File: src/rtl/key_mode_ctrl.sv
// Debounces two active-low keys into MODE/SPEED/PAUSE controls for the breathing-LED stage.
// Optional macro LONG_PRESS_EN enables long-press detection (HELD state, PAUSE, both-keys clear).
module key_mode_ctrl #(
    parameter int unsigned CLOCK_FRQ     = 50000000,
    parameter int unsigned DEBOUNCE_MS   = 20,
    parameter int unsigned LONG_PRESS_MS = 1000
) (
    input  logic       CLK,
    input  logic       RST,
    input  logic [1:0] KEY,
    output logic [1:0] MODE,
    output logic [2:0] SPEED,
    output logic       PAUSE,
    output logic       KEY_EVT
);

    localparam int unsigned DB_CYC = (CLOCK_FRQ / 1000) * DEBOUNCE_MS;
    localparam int unsigned DB_W   = (DB_CYC > 1) ? $clog2(DB_CYC) : 1;
    localparam logic [DB_W-1:0] DB_LAST = DB_W'(DB_CYC - 1);

`ifdef LONG_PRESS_EN
    localparam int unsigned LP_CYC = (CLOCK_FRQ / 1000) * LONG_PRESS_MS;
    localparam int unsigned LP_W   = (LP_CYC > 1) ? $clog2(LP_CYC) : 1;
    localparam logic [LP_W-1:0] LP_LAST = LP_W'(LP_CYC - 1);
`endif

    typedef enum logic [1:0] {
        IDLE    = 2'd0,
        PRESSED = 2'd1,
        HELD    = 2'd2
    } state_t;

    logic [1:0]      sync1;
    logic [1:0]      sync2;
    logic [1:0]      deb;
    logic [DB_W-1:0] db_cnt [2];
    state_t          st [2];
    logic [1:0]      short_c;

`ifdef LONG_PRESS_EN
    logic [LP_W-1:0] hold_cnt [2];
    logic [1:0]      long_c;
    logic            clear_all_c;
`endif

    // Two-flop synchroniser and per-key debounce counter
    always_ff @(posedge CLK) begin
        if (RST) begin
            sync1 <= 2'b11;
            sync2 <= 2'b11;
            deb   <= 2'b11;
            for (int i = 0; i < 2; i++) begin
                db_cnt[i] <= '0;
            end
        end else begin
            sync1 <= KEY;
            sync2 <= sync1;
            for (int i = 0; i < 2; i++) begin
                if (sync2[i] == deb[i]) begin
                    db_cnt[i] <= '0;
                end else if (db_cnt[i] == DB_LAST) begin
                    deb[i]    <= sync2[i];
                    db_cnt[i] <= '0;
                end else begin
                    db_cnt[i] <= db_cnt[i] + DB_W'(1);
                end
            end
        end
    end

    // Press events decoded from the current state and debounced level
    always_comb begin
        short_c = 2'b00;
`ifdef LONG_PRESS_EN
        long_c  = 2'b00;
        for (int i = 0; i < 2; i++) begin
            if (st[i] == PRESSED) begin
                if (deb[i]) begin
                    short_c[i] = 1'b1;
                end else if (hold_cnt[i] == LP_LAST) begin
                    long_c[i] = 1'b1;
                end
            end
        end
        // Second key reaching HELD while the other is already (or simultaneously) HELD
        clear_all_c = (long_c[0] && (long_c[1] || st[1] == HELD)) ||
                      (long_c[1] && st[0] == HELD);
`else
        for (int i = 0; i < 2; i++) begin
            if (st[i] == IDLE && !deb[i]) begin
                short_c[i] = 1'b1;
            end
        end
`endif
    end

    // Per-key press FSM
    always_ff @(posedge CLK) begin
        if (RST) begin
            for (int i = 0; i < 2; i++) begin
                st[i] <= IDLE;
`ifdef LONG_PRESS_EN
                hold_cnt[i] <= '0;
`endif
            end
        end else begin
            for (int i = 0; i < 2; i++) begin
                case (st[i])
                    IDLE: begin
                        if (!deb[i]) begin
                            st[i] <= PRESSED;
`ifdef LONG_PRESS_EN
                            hold_cnt[i] <= '0;
`endif
                        end
                    end
                    PRESSED: begin
`ifdef LONG_PRESS_EN
                        if (deb[i]) begin
                            st[i] <= IDLE;
                        end else if (hold_cnt[i] == LP_LAST) begin
                            st[i] <= HELD;
                        end else begin
                            hold_cnt[i] <= hold_cnt[i] + LP_W'(1);
                        end
`else
                        if (deb[i]) begin
                            st[i] <= IDLE;
                        end
`endif
                    end
                    HELD: begin
                        if (deb[i]) begin
                            st[i] <= IDLE;
                        end
                    end
                    default: st[i] <= IDLE;
                endcase
            end
        end
    end

    // Registered actions, one cycle after the FSM event
    always_ff @(posedge CLK) begin
        if (RST) begin
            MODE    <= 2'd0;
            SPEED   <= 3'd0;
            PAUSE   <= 1'b0;
            KEY_EVT <= 1'b0;
        end else begin
            if (short_c[0]) begin
                MODE <= MODE + 2'd1;
            end
            if (short_c[1]) begin
                SPEED <= SPEED + 3'd1;
            end
`ifdef LONG_PRESS_EN
            KEY_EVT <= (|short_c) | (|long_c);
            if (clear_all_c) begin
                MODE  <= 2'd0;
                SPEED <= 3'd0;
                PAUSE <= 1'b0;
            end else begin
                if (long_c[0]) begin
                    PAUSE <= ~PAUSE;
                end
                if (long_c[1]) begin
                    SPEED <= 3'd0;
                end
            end
`else
            KEY_EVT <= |short_c;
            PAUSE   <= 1'b0;
`endif
        end
    end

endmodule
File: config.mk
export PLATFORM = asap7
export DESIGN_NAME = key_mode_ctrl
export DESIGN_NICKNAME = d
export VERILOG_FILES = /design/src/rtl/key_mode_ctrl.sv
export SDC_FILE = /design/constraint.sdc
export NUM_CORES = 1
export LEC_CHECK = 0
export BUFFER_PORTS_ARGS = -buffer_cell BUFx2_ASAP7_75t_R
export CORE_ASPECT_RATIO = 2
export CORE_MARGIN = 2
export CORE_UTILIZATION = 54
export CORNER = TC
export CTS_CLUSTER_SIZE = 10
export DETAILED_ROUTE_END_ITERATION = 8
export HOLD_SLACK_MARGIN = 8.0
export PLACE_DENSITY = 0.79
export SETUP_SLACK_MARGIN = 10.0
export SLEW_MARGIN = 30
export SYNTH_ARGS = -nofsm -noshare
export SYNTH_HDL_FRONTEND = slang
export SYNTH_SLANG_ARGS = --single-unit
File: constraint.sdc
# times in ps, capacitances in fF
create_clock -name CLK -period 315 [get_ports CLK]
set_input_delay 78.75 -clock CLK [delete_from_list [all_inputs] [get_ports CLK]]
set_output_delay 78.75 -clock CLK [all_outputs]
set_load 3 [all_outputs]
---- Yosys cells after proc, flatten, opt, wreduce, memory -nomap -nowiden ----
Memories as Yosys holds them, arrays and structs flattened.
Index checks and enable logic that the tools add are counted.
operators by class
  magnitude comparators ................... 0
  div/mod/pow operators ................... 0
  $add $sub $neg .......................... 4
  reductions and logical operators ........ 11
  bitwise operators ....................... 16
  muxes and demuxes ....................... 68
  multiply operators ...................... 0
  shift operators ......................... 0
  equal/unequal tests ..................... 8
operators with widths
  operator                 count
  $mux W20                 6
  $mux W1                  62
  $add A20 B1 Y20 const B  2
  $eq A20 B20 Y1 const B   2
  $or A1 B1 Y1             14
  $reduce_or A3 Y1         2
  $eq A2 B1 Y1 const B     2
  $eq A2 B2 Y1 const B     2
  $logic_not A2 Y1         2
  $reduce_and A2 Y1        2
  $add A3 B1 Y3 const B    1
  $add A2 B1 Y2 const B    1
  $eq A1 B1 Y1             2
  $logic_and A1 B1 Y1      2
  $logic_not A1 Y1         2
  $not A1 Y1               2
  $reduce_or A2 Y1         1
storage, ports and cells
  output and inout port bits .............. 7
  memories ................................ 2
  latch bits .............................. 0
  word-level logic and storage cells ...... 116
  memory bits (read-only) ................. 0
  input bits .............................. 4
  RAM bits ................................ 42
  register bits after elaboration ......... 12
memory list
  memory  words  bits a word  read ports  clocked after memory_dff  wr ports  line  RTL
  db_cnt  2      20           2           0                         2         36    logic [DB_W-1:0] db_cnt [2];
  st      2      1            2           0                         2         37    state_t st [2];

---- Longest topological paths before layout ----
Gate-level depths: netlist (run 1).
An unclocked memory read counts as a cell.
  depth after elaboration ................. 9
  mapped depth ............................ 6
  depth with buffers taken out ............ 5

---- Least setup slack after synthesis (run 1) ----
OpenSTA, ideal clock, no wires.
  path kind ............................... register -> register
  start ................................... memory db_cnt[1][0] (netlist bit)
  end ..................................... memory db_cnt[1][16] (netlist bit)
  path slack .............................. 7.2 ps
  arrival ................................. 290.5 ps
  data required time ...................... 297.7 ps
  period minus slack after synthesis ...... 307.8 ps
  stages on the path, launching flop included .. 6
  buffers on the path ..................... 0
  setup time .............................. 17.3 ps
  path through ............................ DFFHQNx1 -> OR5x1 -> OR4x1 -> OR4x1 -> XOR2x2 -> AND2x2
RTL lines
  element             line
  start: declaration  36

==> results.toml, run 1 <==
[yosys]
synth_nets = 237
synthTopCellsByArea = "DFFHQNx1, NAND2x1, AND3x1"
synth_top_area_cell = "DFFHQNx1"
yosys_warnings = 1
ys_ff_latch = 54
synth-seq-area-share_pct = 47.7
yosysUniqueCellTypes = 27
synth_area_sq_um = 33.0
synthCells = 233
syn_avg_cell_area_sq_um = 0.142
netlist.area_leader.share_pct = 47.7

[finish]
fin_nets = 262
layout-drive-gt1-share_pct = 32.4
fin_util_pct = 64.6
layout_commonest_cell = "DFFHQNx1"
area_growth_pct = 15.4
final_cell_mix = "DFFHQNx1, NAND2x1, AND3x1, OR3x1, BUFx3"
diodes = 0
fillers = 319
finalInstanceArea_sq_um = 38.1

[clock_tree]
numClockSinks = 54
clk_pin_slew_ps = 28
clockBufferDepth = 2
numCtsBuffers = 5
htree_levels = 2
cts-root-buf = "BUFx4"
clock_latency_ps = 59
cts_hold_buf = 0
tritoncts = "built"

[floorplanning]
die_w_um = 9.53
ios = 11
start_util_pct = 56.0
rows = 40
die_y_um = 15.1
core_sq_um = 58.9
die_area_sq_um = 143

[routing]
drt-total-wl_um = 479
first_pass_iters = 3
via_per_inst = 5.68
route.detailed.drc = 0
vias = 1926
ant_nets = 0
drtIter0Drc = 49
wl_per_cell_um = 1.41

[timing]
finalCriticalPeriod_ps = 297
relSlewSlack_pct = 74.9
setup_tns_ps = 0
report.final.slew_viol_count = 0
holdWs_ps = 38.8
fin_skew_ps = 3.66
setup_viol = 0
fin_crit_sh_pct = 94.4
rsz0062_at_grt = "true"
finalHoldViolations = 0
fmax_mhz = 3360
tightest_slew_ps = 80.2

[worst_setup_path]
path_class = "reg -> reg"
critPathLaunchType = "flop"
crit_fanout = 9
worstPathRequired_ps = 363
arrival_ps = 346
crit_path_end_kind = "flop"

[flow_run]
maxCapViolCount = 0

[pwr]
peakVddDrop_mv = 6.60
p_leak_nw = 35.6
powerDensity_nw_per_um2 = 9240

[place]
dp_hpwl_um = 356
port_buffers = 9
gp_congestion = 0.523
dpl_cell_area_sq_um = 36.5

[grt]
grt.total_usage_pct = 4.26
overflow = 0
grt_pass1_vias = 1995
grt_pass1_wl_um = 810
grt_max_degree = 20

[outcome]
outcome = "complete, no violations"

[hold_path]
min_path_type = "in -> reg"
[synthesized netlist by cell type]
| library cell | number |
|---|---|
| OA211x2 | 1 |
| TIELOx1 | 1 |
| OR5x1 | 4 |
| AND3x1 | 27 |
| XOR2x2 | 7 |
| OAI21x1 | 9 |
| AND3x2 | 3 |
| AND5x2 | 1 |
| BUFx6f | 1 |
| XNOR2x2 | 6 |
| BUFx3 | 2 |
| AND2x4 | 2 |
| OR4x1 | 8 |
| AO21x1 | 2 |
| OR3x1 | 16 |
| AND4x1 | 5 |
| AND5x1 | 1 |
| INVx1 | 14 |
| NAND2x1 | 28 |
| BUFx2 | 4 |
| AND2x2 | 13 |
| NOR3x2 | 1 |
| AOI21x1 | 1 |
| DFFHQNx1 | 54 |
| OR2x2 | 15 |
| NOR3x1 | 1 |
| NOR2x1 | 6 |
[worst paths after layout]
path | start | endpoint | slack (ps) | depth (start not counted)
setup / recovery | db_cnt[0][4] | db_cnt[0][14] | 18 | 5
hold reg to reg | sync1[1] | sync2[1] | 47 | 1
hold / removal | KEY[0] | sync1[0] | 39 | 2
setup reg to reg | db_cnt[0][4] | db_cnt[0][14] | 18 | 5
[sequential cells by signal, summed over array words and instances (netlist names)]
signal and cells:
sync1 2, SPEED 3, sync2 2, deb 2
db_cnt 40, st 2, MODE 2, KEY_EVT 1
[kinds of logic after synthesis]
| kind of cell | after synthesis | synth area share [%] |
|---|---|---|
| simple gates | 131 | 37.7 |
| flops | 54 | 47.7 |
| buf+inv | 21 | 3.71 |
| compound gates | 13 | 4.42 |
| xor+xnor | 13 | 6.32 |
| other cells | 1 | 0.133 |
[critical path: stages, from the launching register on]
cell and delay, ps:
DFFHQNx1 60, OR5x1 54, OR5x2 73, OR3x1 43, XOR2x2 38, AND2x4 18
[per-layer routing]
metal	up-vias	wire length, um	GRT usage (%)
M3	42	278	10.2
M6	0	0	0
M4	16	17	1.32
M2	1038	168	7.15
M7	-	0	0
M1	830	-	-
M5	0	15	1.57
[what timing repair did]
action                                  4_1_cts  5_1_grt
pin swaps                                     0        1
endpoints found under the setup margin        2        3
hold endpoints to repair                      0        0
gates resized for setup                       1        1
setup buffers                                 0        3
[through the flow]
stage                     total power [mW]  setup WS, ps  std cells
after floorplan                      0.217          7.24        233
final                                0.352          17.7        339
after CTS                            0.354          12.9        336
after global placement               0.218          13.0        328
after detailed placement             0.218          10.5        328
after global routing                 0.361          9.43        339
[report_power, final]
group          internal [mW]  switching (mW)  total, mW
registers              0.202        0.000550      0.203
logic                0.00244         0.00378    0.00625
clock network         0.0795          0.0637      0.143
total                  0.284          0.0680      0.352
[final cells by class]
cell class | count | area [sq um] | area share, %
clock buffers | 8 | 1.27 | 3.33
inverters | 14 | 0.612 | 1.61
multi-input cells | 157 | 16.0 | 42.1
flip-flops and latches | 54 | 15.7 | 41.4
well taps | 80 | 2.33 | 6.13
tie cells | 1 | 0.0437 | 0.115
repair buffers | 25 | 2.06 | 5.40
Note: power is estimated with default switching activity, not from simulation.
==> inputs of run 2 (changes only) <==
--- a/config.mk
+++ b/config.mk
@@ -7,13 +7,13 @@
 export LEC_CHECK = 0
 export BUFFER_PORTS_ARGS = -buffer_cell BUFx2_ASAP7_75t_R
 export CORE_ASPECT_RATIO = 2
-export CORE_MARGIN = 2
-export CORE_UTILIZATION = 54
+export CORE_MARGIN = 1.5
+export CORE_UTILIZATION = 35
 export CORNER = TC
 export CTS_CLUSTER_SIZE = 10
 export DETAILED_ROUTE_END_ITERATION = 8
 export HOLD_SLACK_MARGIN = 8.0
-export PLACE_DENSITY = 0.79
+export PLACE_DENSITY = 0.57
 export SETUP_SLACK_MARGIN = 10.0
 export SLEW_MARGIN = 30
 export SYNTH_ARGS = -nofsm -noshare
==> run 2 against run 1 <==
  * Non-clock buffer count is 5 lower
  * Critical path depth stayed put
  * Clock power is 3% lower
  * Critical path type unchanged
==> results.toml, run 2 (synthesized netlist as in run 1, its figures left out) <==
[outcome]
outcome = "complete, no violations"

[timing]
finalCriticalPeriod_ps = 297
fmax_mhz = 3360
setup_viol = 0
fin_crit_sh_pct = 94.4
rsz0062_at_grt = "false"
fin_skew_ps = 5.12
finalHoldViolations = 0
relSlewSlack_pct = 75.6
setup_tns_ps = 0
report.final.slew_viol_count = 0
tightest_slew_ps = 78.2

[finish]
fillers = 500
fin_nets = 258
final_cell_mix = "DFFHQNx1, NAND2x1, AND3x1, OR3x1, OR2x2"
largest_reg_flops = 40
layout-drive-gt1-share_pct = 30.6
area_growth_pct = 15.9
largest-register = "db_cnt"
finalNonFillerCells = 355
layout_commonest_cell = "DFFHQNx1"
reg_top3 = "db_cnt (40), SPEED (3)"
finalInstanceArea_sq_um = 38.2
diodes = 0

[clock_tree]
numCtsBuffers = 5
htree_levels = 2
clockBufferDepth = 2
tritoncts = "built"
clk_pin_slew_ps = 31
cts_hold_buf = 0
clock_latency_ps = 61
numClockSinks = 54
cts-root-buf = "BUFx4"

[worst_setup_path]
r2r-start = "db_cnt[0][3]"
rr_worst_depth = 5
crit_end = "db_cnt[0][14]"
rr_endpoint = "db_cnt[0][14]"
cp-startpoint = "db_cnt[0][3]"
cpPeakStageDelay_ps = 67
critPathLaunchType = "flop"
ff2ff_setup_slack_ps = 18
worstPathRequired_ps = 363
path_class = "reg -> reg"
arrival_ps = 346
slowest_stage = "OR5x2"
crit_path_end_kind = "flop"
crit_fanout = 5
crit_chain = "OR5x1 > OR5x2 > OR3x1 > XOR2x2 > AND2x4"

[floorplanning]
core_sq_um = 91.9
die_area_sq_um = 165
die_w_um = 9.87
ios = 11
start_util_pct = 35.9
rows = 50
die_y_um = 16.7

[grt]
grt_pass1_wl_um = 865
grt.total_usage_pct = 3.92
use_m3_pct = 9.53
grt_max_degree = 20
busiest_layer = "M3"
grt_use_m2_pct = 6.58
overflow = 0
use_m4_pct = 1.04
grt_pass1_vias = 2001

[hold_path]
min_path_type = "in -> reg"

[routing]
route.detailed.drc = 0
drt-total-wl_um = 498
via_per_inst = 5.38
drtIter0Drc = 33
wl_per_cell_um = 1.40
ant_nets = 0
vias = 1910
first_pass_iters = 2

[pwr]
peakVddDrop_mv = 4.51
p_leak_nw = 34.5
powerDensity_nw_per_um2 = 9060
total_power_uw = 346

[place]
port_buffers = 9
dpl_cell_area_sq_um = 36.9
place_inst = 346
gp_congestion = 0.518
dp_hpwl_um = 364

[flow_run]
maxCapViolCount = 0
-- run 2: changes by cell type in the layout (fill, tap and decap cells not counted) --
cell    before  now
BUFx3       16   11
BUFx10       1    0
INVx6        0    1
OR4x1        7    8
OR4x2        1    0
OR5x1        3    4
-- run 2: worst min path at each step --
| stage | from | to | depth (start not counted) |
|---|---|---|---|
| after floorplan | sync1[0] | sync2[0] | 1 |
| after global placement | sync1[1] | sync2[1] | 1 |
| after detailed placement | sync1[0] | sync2[0] | 1 |
| after CTS | KEY[1] | sync1[1] | 2 |
| after global routing | KEY[0] | sync1[0] | 2 |
| final | KEY[0] | sync1[0] | 2 |
-- run 2: final cells by class --
type,instances,area [sq um],share of cell area [%]
multi-input combinational,158,16.1,42.1
sequential,54,15.7,41.2
tap,100,2.92,7.63
timing repair buffer,20,1.62,4.23
clock buffer,7,1.06,2.78
inverter,14,0.612,1.60
clock inverter,1,0.117,0.305
tie,1,0.0437,0.114
-- run 2: where the power goes --
part,switching [mW],internal (mW),total [mW]
logic,0.00379,0.00244,0.00625
clock network,0.0691,0.0686,0.138
registers,0.000542,0.202,0.202
total,0.0734,0.273,0.346
-- run 2: layer usage --
layer | vias up | wire length (um)
M7 | - | 0
M6 | 0 | 0
M3 | 30 | 296
M2 | 1041 | 171
M4 | 13 | 13
M5 | 0 | 17
M1 | 826 | -
-- run 2: worst max-delay path, delay by kind of cell, from the launching register on --
family / cells / cell delay (ps)
and+or+nand+nor: 4 / 184
DFF: 1 / 63
xor gates and xnor gates: 1 / 38
-- run 2: repair_timing --
action	CTS	global route
setup buffers	0	0
setup endpoints to repair	2	0
resized for setup	1	0
-- run 2: through the flow --
step	setup slack, ps	hold WS, ps	utilization [%]
detailed placement	4.46	46.6	40.2
global route	10.6	34.4	41.6
floorplan	7.24	45.7	-
finish	17.5	36.5	41.6
global placement	6.37	45.9	40.2
CTS	16.6	35.7	41.6
==> inputs of run 3 (changes only) <==
--- a/config.mk
+++ b/config.mk
@@ -13,7 +13,7 @@
 export CTS_CLUSTER_SIZE = 10
 export DETAILED_ROUTE_END_ITERATION = 8
 export HOLD_SLACK_MARGIN = 8.0
-export PLACE_DENSITY = 0.57
+export PLACE_DENSITY = 0.56
 export SETUP_SLACK_MARGIN = 10.0
 export SLEW_MARGIN = 30
 export SYNTH_ARGS = -nofsm -noshare
==> constraint.sdc (replaced) <==
# times in ps, capacitances in fF
create_clock -name CLK -period 305 [get_ports CLK]
set_input_delay 76.25 -clock CLK [delete_from_list [all_inputs] [get_ports CLK]]
set_output_delay 76.25 -clock CLK [all_outputs]
set_load 3 [all_outputs]
==> run 3 against run 2 <==
  * Final area is 5.0% higher
  * First-iteration DRC count is 61% higher
  * Die area stayed put
  * Via count is 2.5% higher
  * Power is 12% higher
  * Flip-flop and latch count stayed put
  * Utilization is 2.1 points higher
  * Hold slack worse by 3.8 ps
  * Largest cell class unchanged
==> results.toml, run 3 (synthesized netlist as in run 1, its figures left out) <==
[outcome]
outcome = "complete, no violations"

[finish]
seqCellArea_sq_um = 15.7
diodes = 0
finalInstanceArea_sq_um = 40.1
layout-drive-gt1-share_pct = 35.1
multiInputGateArea_sq_um = 16.1
fillers = 487
reg_top3 = "db_cnt (40), SPEED (3)"
final_cell_mix = "DFFHQNx1, NAND2x1, AND3x1, BUFx3, OR3x1"
largest_reg_flops = 40
finalNonFillerCells = 368
fin_nets = 271
largest-register = "db_cnt"
layout_commonest_cell = "DFFHQNx1"
area_growth_pct = 21.6

[pwr]
p_int_uw = 309
p_leak_nw = 38.4
switchingPower_uw = 77.7
combinationalPowerShare_pct = 1.8
pwr-share-seq_pct = 54.1
pwr-share-clk_pct = 44.1
powerDensity_nw_per_um2 = 9630
swShare_pct = 20.1
peakVddDrop_mv = 3.34

[timing]
fin_skew_ps = 5.36
fmax_mhz = 3410
setup_viol = 0
finalCriticalPeriod_ps = 293
finalWorstSetupSlack_ps = 11.6
report.final.slew_viol_count = 0
finalHoldViolations = 0
fin_crit_sh_pct = 96.2
relSlewSlack_pct = 74.8
rsz0062_at_grt = "true"
tightest_slew_ps = 80.6

[routing]
route.detailed.drc = 0
via_per_inst = 5.32
first_pass_iters = 2
ant_nets = 0
vias = 1957
wl_per_cell_um = 1.36
drtIter0Drc = 53
drt-total-wl_um = 500

[clock_tree]
numCtsBuffers = 5
htree_levels = 2
cts-root-buf = "BUFx4"
numClockSinks = 54
clockBufferDepth = 2
tritoncts = "built"
clock_latency_ps = 61
clk_pin_slew_ps = 33

[place]
dpl_cell_area_sq_um = 37.9
dpl_worst_slack_ps = 10.7
dp_hpwl_um = 367
port_buffers = 9
place_inst = 356
gp_congestion = 0.513

[worst_setup_path]
rr_worst_depth = 5
worstPathRequired_ps = 354
path_class = "reg -> reg"
rr_endpoint = "db_cnt[1][16]"
r2r-start = "db_cnt[1][2]"
crit_path_end_kind = "flop"
arrival_ps = 342
crit_fanout = 8
ff2ff_setup_slack_ps = 12
critPathLaunchType = "flop"

[floorplanning]
rows = 50
die_y_um = 16.7
die_w_um = 9.87
ios = 11
start_util_pct = 35.9
core_sq_um = 91.9
die_area_sq_um = 165

[grt]
grt.total_usage_pct = 3.88
overflow = 0
grt_pass1_vias = 1909
grt_pass1_wl_um = 834
grt_max_degree = 20

[hold_path]
hold_end = "sync1[0]"
min_path_type = "in -> reg"
hold_start = "KEY[0]"
holdPathStages = 2

[flow_run]
maxCapViolCount = 0
## run 3: stage by stage
stage	power [mW]	utilization [%]	hold slack, ps	setup TNS [ps]
6_report	0.386	43.7	32.7	0
5_1_grt	0.395	43.7	29.9	0
4_1_cts	0.390	43.1	31.5	0
3_5_place_dp	0.225	41.3	46.3	0
3_3_place_gp	0.225	41.3	46.1	0
2_1_floorplan	0.224	-	45.7	-5.41
## run 3: layout make-up
type	instances	area share (%)
timing repair buffer	34	7.38
tie	1	0.109
sequential	54	39.2
clock buffer	7	3.45
tap	100	7.27
multi-input combinational	157	40.2
clock inverter	1	0.799
inverter	14	1.53
## run 3: worst max-delay path, cell delays in order (launching register included)
cell and delay [ps]:
DFFHQNx1 59, OR5x1 53, OR4x2 59, OR4x1 51, XOR2x2 38, AND2x2 19
## run 3: power groups by stage
stage	combinational (mW)	clock, mW	sequential, mW
2_1_floorplan	0.00517	0	0.219
3_3_place_gp	0.00669	0	0.218
3_5_place_dp	0.00669	0	0.218
4_1_cts	0.00673	0.174	0.209
5_1_grt	0.00734	0.178	0.209
6_report	0.00686	0.170	0.209
## run 3: worst max-delay path by stage
stage	from	end	slack, ps
after global routing	db_cnt[0][0]	db_cnt[0][14]	5
after CTS	db_cnt[1][4]	db_cnt[1][16]	10
final	db_cnt[1][2]	db_cnt[1][16]	12
after detailed placement	db_cnt[1][4]	db_cnt[1][16]	11
after global placement	db_cnt[1][4]	db_cnt[1][16]	15
after floorplan	db_cnt[1][0]	db_cnt[1][16]	-3
## run 3: repair_timing
item	in CTS	in global routing
hold buffers	0	0
endpoints found under the setup margin	2	18
gates resized for setup	1	2
gates cloned	0	0
setup buffers	0	4
pin swaps	1	5
## run 3: per-layer routing
| layer | share of wire [%] | track usage [%] | wire length, um |
|---|---|---|---|
| M2 | 37 | 6.87 | 183 |
| M4 | 3.0 | 1.17 | 15 |
| M7 | 0 | 0 | 0 |
| M3 | 57 | 9.04 | 287 |
| M5 | 2.6 | 1.52 | 13 |
| M6 | 0 | 0 | 0 |
